File: src/rtl/multi_chan_sync_rx.sv
// rtl/multi_chan_sync_rx.sv - multi-channel enable-qualified receive synchronizer with valid/ready, ack toggle and overrun
module multi_chan_sync_rx #(
    parameter int CHANNELS    = 4,
    parameter int DATA_W      = 4,
    parameter int SYNC_STAGES = 2,
    parameter int MODE        = 0
) (
    input  logic                         clk_b,
    input  logic                         brstn,
    input  logic [CHANNELS*DATA_W-1:0]   data_in,
    input  logic [CHANNELS-1:0]          data_en,
    output logic [CHANNELS*DATA_W-1:0]   dataout,
    output logic [CHANNELS-1:0]          data_valid,
    input  logic [CHANNELS-1:0]          data_ready,
    output logic [CHANNELS-1:0]          ack_tgl,
    output logic [CHANNELS-1:0]          overrun,
    input  logic                         ovr_clr
);

    if (SYNC_STAGES < 2) begin : g_bad_stages
        $error("multi_chan_sync_rx: SYNC_STAGES must be at least 2");
    end

    for (genvar c = 0; c < CHANNELS; c++) begin : g_ch
        logic [SYNC_STAGES-1:0] sync_q;
        logic                   en_d_q;
        logic                   en_s;
        logic                   ev;
        logic                   xfer;
        logic [DATA_W-1:0]      data_q;
        logic                   valid_q;
        logic                   ack_q;
        logic                   ovr_q;

        assign en_s = sync_q[SYNC_STAGES-1];

        if (MODE == 1) begin : g_toggle
            assign ev = en_s ^ en_d_q;
        end else begin : g_level
            assign ev = en_s & ~en_d_q;
        end

        assign xfer = valid_q & data_ready[c];

        always_ff @(posedge clk_b) begin
            if (!brstn) begin
                sync_q  <= '0;
                en_d_q  <= 1'b0;
                data_q  <= '0;
                valid_q <= 1'b0;
                ack_q   <= 1'b0;
                ovr_q   <= 1'b0;
            end else begin
                sync_q <= {sync_q[SYNC_STAGES-2:0], data_en[c]};
                en_d_q <= en_s;

                // A full buffer being drained this cycle can take the new event directly.
                if (ev && (!valid_q || data_ready[c])) begin
                    data_q  <= data_in[c*DATA_W +: DATA_W];
                    valid_q <= 1'b1;
                end else if (xfer) begin
                    valid_q <= 1'b0;
                end

                if (xfer) begin
                    ack_q <= ~ack_q;
                end

                // Set beats clear so an overrun coincident with ovr_clr is never lost.
                if (ev && valid_q && !data_ready[c]) begin
                    ovr_q <= 1'b1;
                end else if (ovr_clr) begin
                    ovr_q <= 1'b0;
                end
            end
        end

        assign dataout[c*DATA_W +: DATA_W] = data_q;
        assign data_valid[c]               = valid_q;
        assign ack_tgl[c]                  = ack_q;
        assign overrun[c]                  = ovr_q;
    end

endmodule

File: config.mk
export PLATFORM = ihp-sg13g2
export DESIGN_NAME = multi_chan_sync_rx
export DESIGN_NICKNAME = d
export VERILOG_FILES = /design/src/rtl/multi_chan_sync_rx.sv
export SDC_FILE = /design/constraint.sdc
export NUM_CORES = 1
export LEC_CHECK = 0
export ABC_CLOCK_PERIOD_IN_PS = 900
export BUFFER_PORTS_ARGS = -buffer_cell sg13g2_buf_2
export CAP_MARGIN = 20
export CELL_PAD_IN_SITES_DETAIL_PLACEMENT = 1
export CELL_PAD_IN_SITES_GLOBAL_PLACEMENT = 1
export CORE_ASPECT_RATIO = 1.2
export CORE_MARGIN = 24
export CORE_UTILIZATION = 40
export CTS_BUF_LIST = sg13g2_buf_16
export DETAILED_ROUTE_END_ITERATION = 12
export PLACE_DENSITY = 0.8
export SYNTH_ARGS = -nofsm -noshare
export SYNTH_HDL_FRONTEND = slang
export SYNTH_SLANG_ARGS = --single-unit
File: constraint.sdc
create_clock -name clk_b -period 0.9 [get_ports clk_b]
set_clock_uncertainty 0.1 [all_clocks]
set_input_delay 0.18 -clock clk_b [delete_from_list [all_inputs] [get_ports clk_b]]
set_output_delay 0.18 -clock clk_b [all_outputs]
set_load 0.03 [all_outputs]
==> flow_summary.ini, run 1 <==
[sta]
worst_slew_pin_slew_ns = 0.1567
fin_crit_sh = 0.9334
hold_violations = 0
drv_slew = 0
fmax_mhz = 1190
setup_viol = 0
period_needed_ns = 0.8401
slew-limit-headroom = 0.9375
drv_fanout = 0
rsz0062_at_grt = false

[floorplan]
taps = 0
initial_core_util = 0.4194
core.rowCount = 25
coreArea_mm2 = 0.007757
die_area_mm2 = 0.01913
die_h_um = 146.8
io_pins = 55
die_w_um = 130.3

[pwr]
p_leak_nw = 216.5
finalPower_mw = 4.744
power_density_mw_per_mm2 = 1082
max-vdd-ir-drop_mv = 6.806

[global_route]
antenna_found_initial = 0
grt_pass1_vias = 1380
grt_max_degree = 9
grt-ovfl-total = 0
grt_pass1_wl_um = 9453
grt_util_all_layers = 0.04634

[clocking]
holdBufCountCts = 0
path_clk_slew_ns = 0.02
cts_buffers = 9
clock_latency_ns = 0.16
cts_buffer_depth = 2
cts.repair.resized = 0
cts-root-buf = buf_16
clkSinkCount = 40
cts_setup_buffers = 0
cts_tree = built
cts_max_level = 3

[critical_path]
crit_arrival_ns = 0.78
crit_fanout = 4
r2r_setup_slack_ns = 0.06
slowest_delay_ns = 0.20
critPathLaunchType = register
end_kind = register
crit_buf_inv = 0
crit_type = register to register
required_ns = 0.84
worstSetupPathDepth = 3
slowest_stage = mux2_1
path_cells = nand2b_2, nor2b_2, mux2_1
worstRegToRegCells = 3
cp_top_family = simple AND/OR/NAND/NOR gates

[finish]
drive_gt1_frac = 0.3164
fillers = 505
n_antenna_cell = 0
finish.instance_area_mm2 = 0.004384
fin_nets = 285
syn_to_final_growth_pct = 34.75
fin_util = 0.5651

[logic_synthesis]
synth_top_area_share = 0.6023
muxShareOfSynthArea = 0.08924
yosysWarningCount = 1
synth_compound_area_frac = 0.02231
synth_cell_types = 17
synth_cells = 160
synth_comb_area_leader = simple AND/OR/NAND/NOR gates
syn_avg_cell_area_um2 = 20.33
synth-simple-area-share = 0.2142
netlist_area_mm2 = 0.003253
synth-seq-area-share = 0.6023
ys_ff_latch = 40
yosys-top-cells-area = dfrbpq_1 60%, and2_1 13%, mux2_1 8.9%
synth_top_area_cell = dfrbpq_1
synth-xor-area-share = 0.01785

[run_status]
status = complete, no violations

[drt]
routedLengthmetal2_um = 3546
wire_per_inst_um = 23.73
vias = 1178
via_per_inst = 4.602
routed_wl_um = 6075
dr_wl_metal3_um = 2499
drt_iter0_drc = 29
highest-signal-layer = Metal4
drcViolationCount = 0
wl_metal4_um = 29
drtPass1Iterations = 4
final_antenna_net_count = 0

[hold_path]
hold_path_depth = 2
hold_class = primary input to register

[job]
max_cap_viol_count = 0

[placement]
placed_area_mm2 = 0.003975
portBuffers = 54
dp_hpwl_um = 4751
place_congestion = 0.5414
==> through the flow <==
stage / hold WS [ns] / cells / setup WS [ns] / TNS, ns
3_5_place_dp: 0.1523 / 247 / -0.01742 / -0.06696
6_report: 0.07314 / 256 / 0.05990 / 0
3_3_place_gp: 0.1504 / 247 / -0.007993 / -0.03138
2_1_floorplan: 0.1489 / 199 / 0.1074 / 0
4_1_cts: 0.06455 / 256 / 0.04621 / 0
5_1_grt: 0.06389 / 256 / 0.001274 / 0
==> flip-flops by register name (all words and copies together) (netlist names) <==
| name | flops |
|---|---|
| g_ch.ack_q | 4 |
| g_ch.data_q | 16 |
| g_ch.en_d_q | 4 |
| g_ch.ovr_q | 4 |
| g_ch.sync_q | 8 |
| g_ch.valid_q | 4 |
==> path summary, 6_finish.rpt <==
path,startpoint,endpoint
max,g_ch[1].en_d_q,g_ch[1].data_q[0]
min,data_en[0],g_ch[0].sync_q[0]
max reg2reg,g_ch[1].en_d_q,g_ch[1].data_q[0]
min reg2reg,g_ch[3].sync_q[0],g_ch[3].sync_q[1]
==> power by group <==
part	switching [mW]	internal, mW	total, mW
clock	0.549	1.45	2.00
combinational	0.128	0.122	0.250
sequential	0.0164	2.48	2.50
total	0.693	4.05	4.74
==> worst register-to-register path: cells and delay by family, from the launching register on <==
kind          cells  stage delay [ns]
simple gates      2             0.27
flops             1             0.16
mux               1             0.20
==> cell usage after synthesis <==
| cell | n |
|---|---|
| nor2b_2 | 4 |
| mux2_1 | 16 |
| buf_2 | 4 |
| buf_8 | 1 |
| tiehi | 1 |
| buf_4 | 1 |
| dfrbpq_1 | 40 |
| nor2_1 | 4 |
| nand2_1 | 4 |
| xor2_1 | 4 |
| and2_1 | 48 |
| inv_2 | 1 |
| nand2b_2 | 8 |
| o21ai_1 | 4 |
| a21oi_1 | 4 |
| nand2b_1 | 4 |
| buf_1 | 12 |
==> layer usage <==
metal | track usage | vias up
Metal3 | 0.06966 | 3
Metal4 | 0 | 0
Metal1 | - | 683
Metal5 | 0 | -
Metal2 | 0.1222 | 492
==> kinds of logic (layout without fill, tap and decap cells) <==
| logic type | count (synthesis) | count (layout) |
|---|---|---|
| simple gates | 72 | 72 |
| compound gates | 8 | 8 |
| other cells | 1 | 40 |
| mux | 16 | 16 |
| buf+inv | 19 | 76 |
| xor+xnor | 4 | 4 |
| flops | 40 | 40 |
==> layout make-up <==
class / count / area [µm²] / share of cell area
tie cells: 40 / 290.3 / 0.06623
repair buffers: 66 / 600.6 / 0.1370
inverters: 1 / 7.258 / 0.001656
clock buffers: 9 / 408.2 / 0.09313
flip-flops and latches: 40 / 1960 / 0.4470
multi-input cells: 100 / 1118 / 0.2550
==> cells in the final DEF, fill, tap and decap left out <==
cell type | netlist | layout
buf_2 | 4 | 58
and2_1 | 48 | 48
dfrbpq_1 | 40 | 40
tiehi | 1 | 40
mux2_1 | 16 | 16
buf_16 | 0 | 9
nand2b_2 | 8 | 8
buf_1 | 12 | 7
nand2b_1 | 4 | 4
o21ai_1 | 4 | 4
nor2b_2 | 4 | 4
a21oi_1 | 4 | 4
nand2_1 | 4 | 4
xor2_1 | 4 | 4
nor2_1 | 4 | 4
inv_2 | 1 | 1
buf_8 | 1 | 1
Note: power is estimated with default switching activity, not from simulation.
==> inputs of run 2 (changes only) <==
--- a/config.mk
+++ b/config.mk
@@ -15,6 +15,7 @@
 export CORE_UTILIZATION = 40
 export CTS_BUF_LIST = sg13g2_buf_16
 export DETAILED_ROUTE_END_ITERATION = 12
+export GPL_TIMING_DRIVEN = 0
 export PLACE_DENSITY = 0.8
 export SYNTH_ARGS = -nofsm -noshare
 export SYNTH_HDL_FRONTEND = slang
==> constraint.sdc (replaced) <==
create_clock -name clk_b -period 0.9 [get_ports clk_b]
set_clock_uncertainty 0.1 [all_clocks]
set_input_delay 0.045 -clock clk_b [delete_from_list [all_inputs] [get_ports clk_b]]
set_output_delay 0.045 -clock clk_b [all_outputs]
set_load 0.03 [all_outputs]
==> run 2 against run 1 <==
Non-clock buffer count increased by 14. Sequential power hardly changed. First-iteration DRC count grew 31%. Worst setup slack improved by 0.012 ns. Sequential share of layout area decreased by 1.4 points. Highest routed layer unchanged. Utilization up 1.9 points. Flip-flop and latch count unchanged. Wire length is 6.6% higher. Combinational power increased by 8.0%. Via count up 5.2%. Global-route usage is 0.22 points higher.
==> flow_summary.ini, run 2 (same netlist as run 1, synthesis figures left out) <==
[run_status]
status = complete, no violations

[finish]
top_regs = g_ch.data_q (16), g_ch.sync_q (8)
largest_reg_flops = 16
final_cell_mix = 58 x buf_2, 48 x and2_1, 40 x dfrbpq_1, 40 x tiehi
regMostFlops = g_ch.data_q
fin_nets = 299
drive_gt1_frac = 0.3037
n_antenna_cell = 0
fin_util = 0.5839
fillers = 497
syn_to_final_growth_pct = 39.21
layout_commonest_cell = buf_2
final_cell_count_no_fill = 270

[sta]
hold_violations = 0
period_needed_ns = 0.8277
setup_viol = 0
fin_crit_sh = 0.9197
drv_slew = 0
slew-limit-headroom = 0.9337
rsz0062_at_grt = false
fmax_mhz = 1208
worst_slew_pin_slew_ns = 0.1663
drv_fanout = 0

[critical_path]
crit_fanout = 4
crit_type = register to register
r2r_setup_slack_ns = 0.07
required_ns = 0.84
critPathLaunchType = register
crit_arrival_ns = 0.77
end_kind = register

[floorplan]
io_pins = 55
die_w_um = 130.3
taps = 0
die_h_um = 146.8
die_area_mm2 = 0.01913
core.rowCount = 25
coreArea_mm2 = 0.007757
initial_core_util = 0.4194

[drt]
wl_metal4_um = 18
routedLengthmetal2_um = 3939
dr_wl_metal3_um = 2517
vias = 1239
drcViolationCount = 0
wire_per_inst_um = 23.98
highest-signal-layer = Metal4
via_per_inst = 4.589
drtPass1Iterations = 3
final_antenna_net_count = 0
routed_wl_um = 6475
drt_iter0_drc = 38

[clocking]
cts_buffers = 9
path_clk_slew_ns = 0.02
clkSinkCount = 40
cts-root-buf = buf_16
cts_setup_buffers = 0
cts_buffer_depth = 2
cts_tree = built
clock_latency_ns = 0.16
cts_max_level = 3

[global_route]
grt_max_degree = 9
grt_pass1_wl_um = 9835
grt-ovfl-total = 0
grt_pass1_vias = 1400
grt_util_all_layers = 0.04852
antenna_found_initial = 0

[pwr]
power_density_mw_per_mm2 = 1054
max-vdd-ir-drop_mv = 7.969
p_leak_nw = 209.2

[placement]
dp_hpwl_um = 5010
portBuffers = 53
dp.cells = 257
place_congestion = 0.5362

[job]
max_cap_viol_count = 0

[hold_path]
hold_class = primary input to register
==> run 2: per-layer routing <==
metal | track usage | up-vias
Metal1 | - | 715
Metal4 | 0 | 0
Metal3 | 0.06839 | 4
Metal2 | 0.1340 | 520
Metal5 | 0 | -
==> run 2: repair_timing <==
action,in CTS,in global routing
setup endpoints to repair,0,8
gates resized for setup,0,1
endpoints found under the hold margin,4,0
hold buffers,4,0
==> run 2: worst max-delay path, cell delays in order (launching register included) <==
cell	delay, ns
dfrbpq_1	0.16
nand2b_2	0.12
nor2b_2	0.13
mux2_1	0.19
==> run 2: layout make-up <==
cell class / count / area [µm²] / area share
flip-flops and latches: 40 / 1960 / 0.4327
multi-input cells: 100 / 1118 / 0.2468
repair buffers: 62 / 584.2 / 0.1290
clock buffers: 9 / 408.2 / 0.09014
tie cells: 40 / 290.3 / 0.06410
plain buffers: 18 / 161.5 / 0.03566
inverters: 1 / 7.258 / 0.001603
==> run 2: stage by stage <==
stage / setup TNS, ns / hold WS, ns / power, mW / setup WS (ns) / area [µm²]
4_1_cts: 0 / 0.01893 / 4.809 / 0.007258 / 4527
2_1_floorplan: 0 / 0.03628 / 2.673 / 0.1464 / 3536
3_3_place_gp: 0 / 0.09978 / 2.759 / 0.07835 / 4017
6_report: 0 / 0.02703 / 4.775 / 0.07226 / 4529
3_5_place_dp: -1.089 / 0.1031 / 2.771 / -0.1437 / 4053
5_1_grt: 0 / 0.03431 / 4.905 / 0.01118 / 4529
==> run 2: report_power, final <==
group | internal [mW] | switching [mW] | total [mW]
logic | 0.137 | 0.133 | 0.270
registers | 2.48 | 0.0165 | 2.50
clock network | 1.45 | 0.559 | 2.01
==> run 2: worst paths after layout <==
check	cells after the start	end	start
hold reg to reg	1	g_ch[0].sync_q[1]	g_ch[0].sync_q[0]
setup / recovery	3	g_ch[2].data_q[3]	g_ch[2].en_d_q
hold / removal	3	g_ch[1].valid_q	data_ready[1]
setup reg to reg	3	g_ch[2].data_q[3]	g_ch[2].en_d_q
==> inputs of run 3 (changes only) <==
--- a/config.mk
+++ b/config.mk
@@ -17,6 +17,7 @@
 export DETAILED_ROUTE_END_ITERATION = 12
 export GPL_TIMING_DRIVEN = 0
 export PLACE_DENSITY = 0.8
+export SETUP_SLACK_MARGIN = 0.5
 export SYNTH_ARGS = -nofsm -noshare
 export SYNTH_HDL_FRONTEND = slang
 export SYNTH_SLANG_ARGS = --single-unit
==> run 3 against run 2 <==
The flow now finishes with violations (negative hold slack). Sequential share of layout area down 8.6 points. Worst hold slack worse by 0.087 ns. Cell area up 28%. Sequential power about the same. Final cell count up 10%. Via count up 22%. Register-to-register slack worse by 0.05 ns. Combinational power up 64%.
==> flow_summary.ini, run 3 (same netlist as run 1, synthesis figures left out) <==
[finish]
syn_to_final_growth_pct = 78.64
regArea_mm2 = 0.002018
top_regs = g_ch.data_q (16), g_ch.sync_q (8)
final_cell_count_no_fill = 298
regMostFlops = g_ch.data_q
fin_nets = 321
drive_gt1_frac = 0.4966
layout_commonest_cell = and2_1
fillers = 422
largest_reg_flops = 16
multi_input_area_mm2 = 0.001149
n_antenna_cell = 0
final_cell_mix = 48 x and2_1, 40 x buf_2, 40 x tiehi
finish.instance_area_mm2 = 0.005812
fin_util = 0.7492

[clocking]
path_clk_slew_ns = 0.02
cts_tree = built
cts_buffer_depth = 2
cts_max_level = 3
cts-root-buf = buf_16
cts_buffers = 9
clock_latency_ns = 0.16
clkSinkCount = 40

[critical_path]
critPathLaunchType = register
cp_top_family = simple AND/OR/NAND/NOR gates
slowest_delay_ns = 0.21
crit_fanout = 4
slowest_stage = mux2_1
crit_type = register to register
crit_arrival_ns = 0.82
path_cells = nand2b_2, nor2b_2, mux2_1
crit_buf_inv = 0
end_kind = register
required_ns = 0.84

[placement]
dp.cells = 257
portBuffers = 53
placed_area_mm2 = 0.004309
dp_hpwl_um = 5154
place_congestion = 0.5468

[drt]
via_per_inst = 5.064
vias = 1509
final_antenna_net_count = 0
routed_wl_um = 9785
wire_per_inst_um = 32.84
routedLengthmetal2_um = 5967
wl_metal4_um = 229
dr_wl_metal3_um = 3587
drtPass1Iterations = 4
drcViolationCount = 0
drt_iter0_drc = 76

[floorplan]
core.rowCount = 25
die_area_mm2 = 0.01913
taps = 0
initial_core_util = 0.4194
io_pins = 55
coreArea_mm2 = 0.007757
die_w_um = 130.3
die_h_um = 146.8

[sta]
hold_ws_ns = -0.06004
fmax_mhz = 1138
fin_crit_sh = 0.9766
drv_fanout = 0
slew-limit-headroom = 0.9184
hold_violations = 4
finalSetupTns_ns = 0
period_needed_ns = 0.8790
drv_slew = 0
setup_viol = 0
worst_slew_pin_slew_ns = 0.2047
rsz0062_at_grt = true

[global_route]
grt_util_all_layers = 0.06641
grt_pass1_wl_um = 13330
metal4_usage = 0.0007217
use_metal3 = 0.09094
grt_max_degree = 9
top_usage_layer = Metal2
antenna_found_initial = 0
gr-usage-metal2 = 0.1862
grt-ovfl-total = 0
grt_pass1_vias = 1647

[pwr]
sequentialPowerShare = 0.496
power_density_mw_per_mm2 = 874.8
max-vdd-ir-drop_mv = 9.339
switchingPower_uw = 851.5
p_leak_nw = 163.6
p_int_mw = 4.232
swShare = 0.1675
combPwrFrac = 0.087
share_clk_of_total_power = 0.417

[run_status]
status = finished with violations
violations = negative hold slack

[hold_path]
hold_class = primary input to register

[job]
max_cap_viol_count = 0
## run 3: cell count changes in the layout (fill, tap and decap cells not counted), sizes merged
cell	change
inv	+6
dlygate4sd3	-4
buf	+26
## run 3: routing by layer
layer	up-vias	part of all wire
Metal2	725	0.61
Metal1	759	-
Metal4	0	0.023
Metal5	-	0
Metal3	25	0.37
## run 3: through the flow
step / setup slack (ns) / power [mW]
2_1_floorplan: 0.1468 / 2.709
3_3_place_gp: 0.07478 / 2.798
3_5_place_dp: -0.1201 / 2.808
4_1_cts: 0.06829 / 4.997
5_1_grt: -0.04504 / 5.217
6_report: 0.02103 / 5.084
## run 3: cell type report
type	instances	area share
Sequential cell	40	0.3472
Inverter	1	0.001249
Timing Repair Buffer	84	0.2588
Clock inverter	6	0.005620
Multi-Input combinational cell	100	0.1976
Buffer	18	0.06931
Clock buffer	9	0.07025
Tie cell	40	0.04995
## run 3: what timing repair did
item                                    in CTS  in global routing
endpoints found under the setup margin      68                 68
gates resized for setup                    105                 16
endpoints found under the hold margin        4                  4
setup buffers                               19                  7
pin swaps                                    9                  9
## run 3: final timing paths
check                         start                 to  slack [ns]  cells after the start
setup reg to reg     g_ch[3].en_d_q  g_ch[3].data_q[2]        0.02                      3
hold / removal           data_en[2]  g_ch[2].sync_q[0]       -0.06                      2
hold reg to reg   g_ch[1].sync_q[0]  g_ch[1].sync_q[1]        0.16                      1
setup / recovery     g_ch[3].en_d_q  g_ch[3].data_q[2]        0.02                      3
## run 3: power groups by stage
stage | Sequential [mW] | Combinational, mW | Clock, mW
after floorplan | 2.54 | 0.170 | 0
after global placement | 2.52 | 0.279 | 0
after detailed placement | 2.52 | 0.288 | 0
after CTS | 2.52 | 0.399 | 2.08
after global routing | 2.52 | 0.470 | 2.22
final | 2.52 | 0.442 | 2.12
